`src/rtl/program_sequencer.sv`:
```
// Program sequencer: computes the next program-memory address and holds the PC.
// Define PS_CALL_STACK_EN to add the 4-deep return-address stack with sticky overflow/underflow flags.
module program_sequencer (
    input  logic       clk,
    input  logic       async_reset_n,
    input  logic       jump,
    input  logic       conditional_jump,
    input  logic       call,
    input  logic       ret,
    input  logic [3:0] LS_nibble_ir,
    input  logic       zero_flag,
    output logic [7:0] pm_addr,
    output logic [7:0] pc,
    output logic       stack_ovf,
    output logic       stack_unf,
    output logic [7:0] from_PS
);

    logic [7:0] target;
    logic [7:0] pc_inc;

    assign target  = {LS_nibble_ir, 4'h0};
    assign pc_inc  = pc + 8'd1;
    assign from_PS = pc;

`ifdef PS_CALL_STACK_EN
    logic [7:0] stack [4];
    logic [2:0] sp;
    logic [1:0] top_idx;
    logic       jump_taken;
    logic       do_call;
    logic       do_ret;

    // A strobe only has side effects when nothing of higher priority is active.
    assign jump_taken = jump || (conditional_jump && !zero_flag);
    assign do_call    = !jump_taken && call;
    assign do_ret     = !jump_taken && !call && ret;
    assign top_idx    = sp[1:0] - 2'd1;

    always_comb begin
        pm_addr = pc_inc;
        if (!async_reset_n)
            pm_addr = 8'h00;
        else if (jump_taken || call)
            pm_addr = target;
        else if (ret && (sp != 3'd0))
            pm_addr = stack[top_idx];
    end

    always_ff @(posedge clk or negedge async_reset_n) begin
        if (!async_reset_n) begin
            sp        <= 3'd0;
            stack_ovf <= 1'b0;
            stack_unf <= 1'b0;
            for (int i = 0; i < 4; i++)
                stack[i] <= 8'h00;
        end else if (do_call) begin
            if (sp != 3'd4) begin
                stack[sp[1:0]] <= pc_inc;
                sp             <= sp + 3'd1;
            end else begin
                stack_ovf <= 1'b1;
            end
        end else if (do_ret) begin
            if (sp != 3'd0)
                sp <= sp - 3'd1;
            else
                stack_unf <= 1'b1;
        end
    end
`else
    // Without the stack a call degenerates to a jump and a return to a plain increment.
    always_comb begin
        pm_addr = pc_inc;
        if (!async_reset_n)
            pm_addr = 8'h00;
        else if (jump || (conditional_jump && !zero_flag) || call)
            pm_addr = target;
        else if (ret)
            pm_addr = pc_inc;
    end

    assign stack_ovf = 1'b0;
    assign stack_unf = 1'b0;
`endif

    always_ff @(posedge clk or negedge async_reset_n) begin
        if (!async_reset_n)
            pc <= 8'h00;
        else
            pc <= pm_addr;
    end

endmodule

```
`config.mk`:
```
export PLATFORM = asap7
export DESIGN_NAME = program_sequencer
export DESIGN_NICKNAME = d
export VERILOG_FILES = /design/src/rtl/program_sequencer.sv
export SDC_FILE = /design/constraint.sdc
export NUM_CORES = 1
export LEC_CHECK = 0
export BUFFER_PORTS_ARGS = -buffer_cell BUFx2_ASAP7_75t_R
export CORE_MARGIN = 1.5
export CORE_UTILIZATION = 46
export CORNER = WC
export CTS_CLUSTER_SIZE = 10
export DETAILED_ROUTE_END_ITERATION = 16
export PLACE_DENSITY = 0.84
export SYNTH_ARGS = -nofsm -noshare
export SYNTH_HDL_FRONTEND = slang
export SYNTH_SLANG_ARGS = --single-unit
```
`constraint.sdc`:
```
# times in ps, capacitances in fF
create_clock -name clk -period 1094 [get_ports clk]
set_input_delay 218.8 -clock clk [delete_from_list [all_inputs] [get_ports clk]]
set_output_delay 218.8 -clock clk [all_outputs]
set_load 5 [all_outputs]
```
Word-level counts from Yosys, hierarchy flattened
Cells that the tools add are included.
- bits of input ports: 11
- logic and storage cells: 8
- flip-flop bits (word level): 8
- output and inout port bits: 26
- add/subtract/negate cells: 1
- muxes and demuxes: 2
- reduce and logical (&&, ||, !) cells: 4
- operator list (operator ; count):
    $mux 8 ; 2
    $add 8x1->8 const B ; 1
    $logic_or 1x1->1 ; 2
    $logic_and 1x1->1 ; 1
    $logic_not 1->1 ; 1

Longest topological paths before layout
Gate-level depths: netlist of run 1.
- word-level depth: 6
- gate-level depth with buffers: 4
- gate-level depth less buffers: 3

Worst setup path after synthesis of run 1
Ideal clock, no wire load.
- path type: input to output
- start: in jump
- end: out pm_addr[4]
- path slack: 474.4 ps
- buffers on the path: 1
- required time: 875.2 ps
- data arrival time: 400.8 ps
- cell stages on the path: 4
- path through: OR2x2 > AOI211x1 > AO32x1 > BUFx2
- word-level cells in the longest chain between the ends: 4
- RTL lines (what ; line ; RTL):
    start, declared ; 6 ; input logic jump,
    $logic_or 1x1->1 (2 in series) ; 77 ; else if (jump || (conditional_jump && !zero_flag) || call)
    $mux 8 ; 77 ;
    $mux 8 ; 75 ; if (!async_reset_n)
    end, declared ; 12 ; output logic [7:0] pm_addr,
Every way passes these cells.

Worst setup path in the final report of run 1
- start: in async_reset_n
- end: out pm_addr[4]
- word-level cells in the longest chain between the ends: 1
- RTL lines (what ; line ; RTL):
    start, declared ; 5 ; input logic async_reset_n,
    $mux 8 ; 75 ;
Every way passes these cells.

==> results.py, run 1 <==
metrics = {
    "status": {
        "outcome": "finished clean",
    },
    "routing": {
        "wl_m2_um": 59,
        "drtPass1Iterations": 2,
        "ant_nets": 0,
        "routedWlPerCell_um": 1.48,
        "drc": 0,
        "totalWireLength_um": 177,
        "routed_via_density": 5.23,
        "dr_wl_m4_um": 24,
        "wl_m3_um": 80,
        "drtIter0Drc": 13,
        "dr_total_vias": 628,
    },
    "clock_network": {
        "htree_levels": 1,
        "post_cts_resize_count": 0,
        "cts_buffers": 3,
        "clkTransAtPathRegs_ps": 24,
        "holdBufCountCts": 0,
        "cts-root-buf": "BUFx2",
        "cts_max_path_buffers": 2,
        "cts_setup_buffers": 0,
        "insertion_delay_ps": 56,
        "cts_tree": "built",
        "clock-sinks": 8,
    },
    "placed_design": {
        "place.gp.congestion": 0.478,
        "post-dp-hpwl_um": 149,
        "io_buffers": 33,
        "placed_area_um2": 10.0,
    },
    "logic_synthesis": {
        "synthCells": 61,
        "synthSimpleGateAreaFrac": 0.206,
        "synthFlopType": "DFFASRHQNx1",
        "synthArstFlopShare": 1.00,
        "synth_area_um2": 7.44,
        "ys_seq_area_frac": 0.408,
        "synth_top_area_share": 0.408,
        "ys_ff_latch": 8,
        "synth_xor_area_frac": 0.0431,
        "syn_avg_cell_area_um2": 0.122,
        "synth_top_cell_by_area": "DFFASRHQNx1",
        "synth.area.top_cells": "DFFASRHQNx1 41%, BUFx2 12%, AND2x2 7.1%",
        "netlist-cell-type-count": 20,
        "synth.most_common_cell": "BUFx2",
        "synth_commonest_cells": "12 x BUFx2, 10 x INVx1, 8 x DFFASRHQNx1",
        "yosys_warnings": 1,
        "synth_compound_area_frac": 0.143,
        "synth_comb_area_leader": "simple AND/OR/NAND/NOR gates",
        "synthAdderAreaFrac": 0,
    },
    "timing": {
        "fin_crit_sh": 0.630,
        "relSlewSlack": 0.628,
        "clock_skew_ps": 1.83,
        "final-max-slew-violation-count": 0,
        "post-route-min-period_ps": 690,
        "fmax_mhz": 1450,
        "tightest_slew_ps": 119,
        "fin_setup_tns_ps": 0,
        "hold_violations": 0,
        "setup_violations": 0,
        "rsz0062_at_grt": "no",
    },
    "pwr": {
        "peakVddDrop_v": 0.000432,
        "p_leak_nw": 114,
        "power.density_nw_per_um2": 1360,
    },
    "die": {
        "rows": 14,
        "die_h_um": 7.02,
        "coreArea_um2": 15.1,
        "start_util": 0.492,
        "dieWidth_um": 7.02,
        "ios": 37,
        "dieArea_um2": 49.3,
    },
    "layout": {
        "multi_input_area_um2": 2.92,
        "drive_above_1_share": 0.489,
        "syn_to_final_growth_pct": 38.0,
        "antennaDiodeCount": 0,
        "seq_area_um2": 3.03,
        "nNetsFinal": 105,
        "nFillCells": 99,
        "largest_reg_flops": 8,
        "final_core_util": 0.680,
        "finish.instance_area_um2": 10.3,
    },
    "worst_setup_path": {
        "start_kind": "input port",
        "critPathKind": "in -> out",
        "critPathMaxFanout": 13,
        "worstSetupStartpoint": "async_reset_n",
        "r2r-start": "from_PS[0]$_DFF_PN0_",
        "cp.arrival_ps": 471,
        "cp-end-kind": "output port",
        "crit_required_ps": 875,
    },
    "run": {
        "drv_cap": 0,
    },
    "global_routing": {
        "grt_max_degree": 14,
        "grt_pass1_wl_um": 286,
        "grt_overflow_total": 0,
        "track_usage": 0.0480,
        "grt_pass1_vias": 608,
    },
    "worst_hold_path": {
        "hold_path.class": "reg -> reg",
        "hold_start": "from_PS[3]$_DFF_PN0_",
    },
}
[metrics by stage]
step	cells	power [mW]	worst slack, ps	hold WS [ps]
4_1_cts	120	0.0140	401	120
6_report	120	0.0140	404	118
5_1_grt	120	0.0147	385	127
3_3_place_gp	117	0.00949	405	116
3_5_place_dp	117	0.00953	402	120
2_1_floorplan	69	0.00842	474	140
[area by class of cell]
type / count / share of cell area
sequential: 8 / 0.295
multi-input combinational: 28 / 0.284
timing repair buffer: 33 / 0.234
tap: 28 / 0.0795
inverter: 10 / 0.0426
tie: 10 / 0.0426
clock buffer: 3 / 0.0213
[worst paths after layout]
check	endpoint	slack (ps)	cells after the start
worst max-delay path	pm_addr[4]	404	5
worst min-delay path	from_PS[3]$_DFF_PN0_	118	2
worst max register to register	from_PS[5]$_DFF_PN0_	761	3
worst min register to register	from_PS[3]$_DFF_PN0_	118	2
max in group asynchronous	from_PS[2]$_DFF_PN0_	907	1
min in group asynchronous	from_PS[4]$_DFF_PN0_	162	1
[layer usage]
metal / track usage / part of all wire
M3: 0.0907 / 0.45
M4: 0.0387 / 0.14
M6: 0 / 0
M2: 0.0818 / 0.33
M7: 0 / 0
M5: 0.0274 / 0.068
[cells by family after synthesis]
| family | Yosys count |
|---|---|
| other | 2 |
| buffers and inverters | 23 |
| AO/OA/AOI/OAI | 9 |
| flip-flops | 8 |
| XOR/XNOR | 2 |
| AND/OR/NAND/NOR | 17 |
[power breakdown]
part / total [mW] / internal, mW / switching (mW)
Sequential: 0.00488 / 0.00453 / 0.000327
Clock: 0.00458 / 0.00218 / 0.00239
Combinational: 0.00452 / 0.00160 / 0.00283
[worst max-delay path, cell delays in order]
cell	delay [ps]
BUFx2	50
INVx1	26
AOI211x1	64
AO32x1	63
BUFx2	46
[layout by cell type (no fill, tap or decap), types with 2 or more instances in the layout]
master	netlist	routed
AND2x2	6	6
AND3x1	2	2
AO21x1	2	2
AO32x1	3	3
BUFx2	12	36
DFFASRHQNx1	8	8
INVx1	10	10
NAND2x1	2	2
OAI21x1	2	2
OR3x1	4	4
TIEHIx1	1	8
TIELOx1	1	2
(Power assumes the default switching activity.)
==> run 2: changes to the inputs <==
--- a/config.mk
+++ b/config.mk
@@ -5,13 +5,14 @@
 export SDC_FILE = /design/constraint.sdc
 export NUM_CORES = 1
 export LEC_CHECK = 0
+export ABC_AREA = 1
 export BUFFER_PORTS_ARGS = -buffer_cell BUFx2_ASAP7_75t_R
 export CORE_MARGIN = 1.5
-export CORE_UTILIZATION = 46
+export CORE_UTILIZATION = 40
 export CORNER = WC
 export CTS_CLUSTER_SIZE = 10
 export DETAILED_ROUTE_END_ITERATION = 16
-export PLACE_DENSITY = 0.84
+export PLACE_DENSITY = 0.75
 export SYNTH_ARGS = -nofsm -noshare
 export SYNTH_HDL_FRONTEND = slang
 export SYNTH_SLANG_ARGS = --single-unit
==> constraint.sdc (replaced) <==
# times in ps, capacitances in fF
create_clock -name clk -period 570 [get_ports clk]
set_input_delay 114 -clock clk [delete_from_list [all_inputs] [get_ports clk]]
set_output_delay 114 -clock clk [all_outputs]
set_load 5 [all_outputs]
==> run 2 against run 1 <==
  * Area after synthesis rose by 15%
  * Sequential share of layout area fell by 2.8 points
  * Critical endpoint is now pm_addr[5]
  * Total power up 99%
  * Non-clock buffer count did not move
  * Global-route usage decreased by 0.86 points
  * Sequential power grew 96%
  * Highest routed layer unchanged
==> results.py, run 2 <==
metrics = {
    "timing": {
        "fmax_mhz": 2010,
        "tightest_slew_ps": 110,
        "setup_violations": 0,
        "fin_setup_tns_ps": 0,
        "post-route-min-period_ps": 496,
        "relSlewSlack": 0.657,
        "hold_violations": 0,
        "fin_crit_sh": 0.871,
        "fin_ws_ps": 73.6,
        "clock_skew_ps": 3.69,
        "rsz0062_at_grt": "no",
        "final-max-slew-violation-count": 0,
    },
    "layout": {
        "nNetsFinal": 113,
        "nFillCells": 130,
        "syn_to_final_growth_pct": 33.4,
        "instances_no_fill": 132,
        "final_cell_mix": "36 x BUFx2, 11 x INVx1, 8 x DFFASRHQNx1, 8 x TIEHIx1, 7 x OAI21x1",
        "final_common_cell": "BUFx2",
        "largest_reg_flops": 8,
        "antennaDiodeCount": 0,
        "drive_above_1_share": 0.470,
    },
    "logic_synthesis": {
        "ys_seq_area_frac": 0.356,
        "synthCells": 68,
        "synth_area_um2": 8.52,
        "synthArstFlopShare": 1.00,
        "synth_top_area_share": 0.356,
        "netlist-cell-type-count": 22,
        "yosys_warnings": 1,
        "ys_ff_latch": 8,
        "synth.area.top_cells": "DFFASRHQNx1 36%, OAI21x1 9.6%, BUFx2 9.4%",
        "syn_avg_cell_area_um2": 0.125,
        "synthFlopType": "DFFASRHQNx1",
        "synth_commonest_cells": "11 x BUFx2, 11 x INVx1, 8 x DFFASRHQNx1",
        "synth_top_cell_by_area": "DFFASRHQNx1",
    },
    "worst_setup_path": {
        "critPathSlowestCell": "DFFASRHQNx1",
        "critPathMaxFanout": 5,
        "cp.arrival_ps": 382,
        "r2r_end": "from_PS[5]$_DFF_PN0_",
        "reg2regPathDepth": 5,
        "slowest_delay_ps": 127,
        "worst-r2r-setup-slack_ps": 257,
        "crit_required_ps": 456,
        "r2r-start": "from_PS[0]$_DFF_PN0_",
        "critPathBufInv": 1,
        "cp_top_family": "simple AND/OR/NAND/NOR gates",
        "cp-end-kind": "output port",
        "start_kind": "flop",
        "cp_cell_sequence": "NOR2x2 > NAND2x2 > OR2x2 > NAND2x1 > AOI21x1 > BUFx2",
        "critPathKind": "reg -> out",
    },
    "routing": {
        "ant_nets": 0,
        "routedWlPerCell_um": 1.36,
        "drtIter0Drc": 18,
        "routed_via_density": 4.76,
        "drc": 0,
        "drtPass1Iterations": 2,
        "dr_total_vias": 628,
        "totalWireLength_um": 180,
    },
    "clock_network": {
        "cts_buffers": 3,
        "clock-sinks": 8,
        "cts_setup_buffers": 0,
        "insertion_delay_ps": 55,
        "cts_max_path_buffers": 2,
        "htree_levels": 1,
        "post_cts_resize_count": 0,
        "holdBufCountCts": 0,
        "clkTransAtPathRegs_ps": 24,
        "cts-root-buf": "BUFx2",
        "cts_tree": "built",
    },
    "pwr": {
        "p_leak_nw": 120,
        "peakVddDrop_v": 0.000897,
        "power.density_nw_per_um2": 2440,
    },
    "run": {
        "drv_cap": 0,
    },
    "die": {
        "rows": 16,
        "ios": 37,
        "dieWidth_um": 7.61,
        "coreArea_um2": 19.8,
        "die_h_um": 7.61,
        "start_util": 0.429,
        "dieArea_um2": 58.0,
    },
    "worst_hold_path": {
        "hold_path.class": "in -> async",
    },
    "placed_design": {
        "dp_slack_ps": 128,
        "io_buffers": 33,
        "post-dp-hpwl_um": 164,
        "placed_cells": 129,
        "place.gp.congestion": 0.486,
    },
    "global_routing": {
        "grt_pass1_vias": 670,
        "grt_max_degree": 17,
        "grt_overflow_total": 0,
        "track_usage": 0.0393,
        "grt_pass1_wl_um": 297,
    },
    "status": {
        "outcome": "finished clean",
    },
}
==> run 2: cell types whose count changed after synthesis, moves of 3 or more <==
cell and delta:
OR3x1 -4, AND2x2 -5, OAI21x1 +5, NOR2x1 +3, AND4x2 +3, AO32x1 -3, AOI21x1 +5
==> run 2: cell type report <==
class	instances	area, um2	area share
sequential	8	3.03	0.267
tie	10	0.437	0.0385
tap	32	0.933	0.0822
timing repair buffer	33	2.41	0.212
clock buffer	3	0.219	0.0193
multi-input combinational	33	3.72	0.327
inverter	13	0.612	0.0539
==> run 2: worst max-delay path by stage <==
stage	from	to	slack (ps)	cells past startpoint
after floorplan	from_PS[1]$_DFF_PN0_	pm_addr[2]	159	3
after global placement	jump	pm_addr[2]	128	6
after detailed placement	jump	pm_addr[2]	128	6
after CTS	from_PS[0]$_DFF_PN0_	pm_addr[5]	72	6
after global routing	from_PS[0]$_DFF_PN0_	pm_addr[5]	57	6
final	from_PS[0]$_DFF_PN0_	pm_addr[5]	74	6
==> run 2: power by group <==
group          switching [mW]  internal [mW]  leakage, nW
registers            0.000665        0.00888         16.0
clock network         0.00421        0.00418         2.83
logic                 0.00669        0.00300          101
total                  0.0116         0.0161          120
==> run 2: through the flow <==
step | power [mW] | utilization | hold slack, ps | instance area (um2)
floorplan | 0.0174 | - | 85.8 | 8.86
global placement | 0.0195 | 0.562 | 121 | 11.1
detailed placement | 0.0196 | 0.562 | 123 | 11.1
CTS | 0.0280 | 0.573 | 65.4 | 11.4
global route | 0.0290 | 0.573 | 64.6 | 11.4
finish | 0.0277 | 0.573 | 65.0 | 11.4
==> run 2: logic make-up after synthesis <==
family / synth area share
AO/OA/AOI/OAI: 0.185
XOR/XNOR: 0.0188
buffers and inverters: 0.197
flip-flops: 0.356
other: 0.0103
AND/OR/NAND/NOR: 0.233
==> run 2: metal layers <==
metal	part of all wire	routed length, um	GRT usage
M2	0.29	53	0.0674
M3	0.48	87	0.0800
M4	0.14	26	0.0296
M5	0.067	12	0.0165
M6	0	0	0
M7	0	0	0
==> run 3: changes to the inputs <==
--- a/config.mk
+++ b/config.mk
@@ -8,11 +8,12 @@
 export ABC_AREA = 1
 export BUFFER_PORTS_ARGS = -buffer_cell BUFx2_ASAP7_75t_R
 export CORE_MARGIN = 1.5
-export CORE_UTILIZATION = 40
+export CORE_UTILIZATION = 42
 export CORNER = WC
+export CTS_BUF_LIST = BUFx2_ASAP7_75t_R
 export CTS_CLUSTER_SIZE = 10
 export DETAILED_ROUTE_END_ITERATION = 16
-export PLACE_DENSITY = 0.75
+export PLACE_DENSITY = 0.78
 export SYNTH_ARGS = -nofsm -noshare
 export SYNTH_HDL_FRONTEND = slang
 export SYNTH_SLANG_ARGS = --single-unit
==> run 3 against run 2 <==
  * Clock skew fell by 0.089 ps
  * Register-to-register slack gained 4 ps
  * Fmax up 0.41%
  * Worst setup slack improved by 2.0 ps
  * Sequential power about the same
  * Count of clock-buffer cells in the layout is the same
  * Core utilization grew 1.4 points
  * Wire length down 1.1%
  * Cell count is the same
  * Critical path depth stayed put
  * Total power shrank 0.26%
  * Critical path type unchanged
  * Critical endpoint unchanged
==> results.py, run 3 (synthesis gave the netlist of run 2 again) <==
metrics = {
    "status": {
        "outcome": "finished clean",
    },
    "clock_network": {
        "holdBufCountCts": 0,
        "cts_buffers": 3,
        "cts_tree": "built",
        "clock-sinks": 8,
        "htree_levels": 1,
        "insertion_delay_ps": 54,
        "cts_max_path_buffers": 2,
        "clkTransAtPathRegs_ps": 24,
        "cts-root-buf": "BUFx2",
        "cts_setup_buffers": 0,
        "post_cts_resize_count": 0,
    },
    "worst_setup_path": {
        "r2r-start": "from_PS[0]$_DFF_PN0_",
        "cp_cell_sequence": "NOR2x2 > NAND2x2 > OR2x2 > NAND2x1 > AOI21x1 > BUFx2",
        "critPathKind": "reg -> out",
        "critPathMaxFanout": 5,
        "crit_required_ps": 456,
        "start_kind": "flop",
        "cp.arrival_ps": 380,
        "cp-end-kind": "output port",
        "worstSetupStartpoint": "from_PS[0]$_DFF_PN0_",
        "slowest_delay_ps": 126,
        "critPathSlowestCell": "DFFASRHQNx1",
    },
    "layout": {
        "antennaDiodeCount": 0,
        "nFillCells": 114,
        "final_cell_mix": "36 x BUFx2, 11 x INVx1, 8 x DFFASRHQNx1, 8 x TIEHIx1, 7 x OAI21x1",
        "drive_above_1_share": 0.470,
        "instances_no_fill": 132,
        "syn_to_final_growth_pct": 33.4,
        "final_core_util": 0.587,
        "nNetsFinal": 113,
        "final_common_cell": "BUFx2",
        "largest_reg_flops": 8,
    },
    "die": {
        "ios": 37,
        "coreArea_um2": 19.4,
        "start_util": 0.440,
        "die_h_um": 7.50,
        "dieArea_um2": 56.3,
        "dieWidth_um": 7.50,
        "rows": 16,
    },
    "pwr": {
        "power.density_nw_per_um2": 2440,
        "peakVddDrop_v": 0.000875,
        "p_leak_nw": 120,
    },
    "timing": {
        "clock_skew_ps": 3.60,
        "rsz0062_at_grt": "no",
        "fmax_mhz": 2020,
        "hold_violations": 0,
        "setup_violations": 0,
        "fin_setup_tns_ps": 0,
        "post-route-min-period_ps": 494,
        "fin_crit_sh": 0.867,
        "relSlewSlack": 0.648,
        "final-max-slew-violation-count": 0,
        "fin_ws_ps": 75.7,
        "tightest_slew_ps": 113,
    },
    "routing": {
        "drc": 0,
        "dr_total_vias": 641,
        "drtPass1Iterations": 2,
        "dr_wl_m4_um": 25,
        "wl_m2_um": 55,
        "drtIter0Drc": 5,
        "routed_via_density": 4.86,
        "totalWireLength_um": 178,
        "wl_m3_um": 85,
        "ant_nets": 0,
        "routedWlPerCell_um": 1.35,
    },
    "global_routing": {
        "grt_pass1_vias": 640,
        "track_usage": 0.0390,
        "grt_overflow_total": 0,
        "grt_max_degree": 17,
        "grt_pass1_wl_um": 283,
    },
    "placed_design": {
        "placed_cells": 129,
        "dp_slack_ps": 128,
        "place.gp.congestion": 0.487,
        "post-dp-hpwl_um": 159,
        "io_buffers": 33,
    },
    "run": {
        "drv_cap": 0,
    },
    "worst_hold_path": {
        "hold_path.class": "in -> async",
    },
}
## run 3: cell counts in the layout (fill, tap and decap cells not counted)
Identical to the previous run, type by type.
## run 3: worst max-delay path, delay by kind of cell (launching register included)
kind / cells / cell delay (ps)
compound gates: 1 / 22
buf+inv: 1 / 47
simple gates: 4 / 130
flops: 1 / 126
## run 3: final cells by class
| type | instances | area, um2 | area share |
|---|---|---|---|
| repair buffers | 33 | 2.41 | 0.212 |
| well taps | 32 | 0.933 | 0.0822 |
| clock buffers | 3 | 0.219 | 0.0193 |
| flip-flops and latches | 8 | 3.03 | 0.267 |
| tie cells | 10 | 0.437 | 0.0385 |
| multi-input cells | 33 | 3.72 | 0.327 |
| inverters | 13 | 0.612 | 0.0539 |
## run 3: path summary, 6_finish.rpt
check,depth (start not counted),slack [ps],endpoint
min in group clk,3,95,from_PS[4]$_DFF_PN0_
max,6,76,pm_addr[5]
min reg2reg,3,121,from_PS[6]$_DFF_PN0_
min,1,67,from_PS[1]$_DFF_PN0_
max in group asynchronous,1,470,from_PS[5]$_DFF_PN0_
max reg2reg,5,261,from_PS[5]$_DFF_PN0_
## run 3: power by group
part / total [mW] / switching (mW) / internal, mW
clock: 0.00834 / 0.00416 / 0.00418
sequential: 0.00956 / 0.000661 / 0.00888
combinational: 0.00977 / 0.00668 / 0.00300
total: 0.0277 / 0.0115 / 0.0161
## run 3: metal layers
metal,global-route usage,up-vias,share of wire
M4,0.0326,22,0.14
M2,0.0581,315,0.31
M3,0.0816,50,0.48
M6,0,0,0
M5,0.0191,0,0.067
M7,0,-,0
M1,-,254,-
## run 3: through the flow
stage | instance area (um2) | hold slack, ps | power [mW]
floorplan | 8.86 | 85.8 | 0.0174
global placement | 11.1 | 121 | 0.0195
detailed placement | 11.1 | 122 | 0.0196
CTS | 11.4 | 65.9 | 0.0280
global route | 11.4 | 64.7 | 0.0291
finish | 11.4 | 67.0 | 0.0277
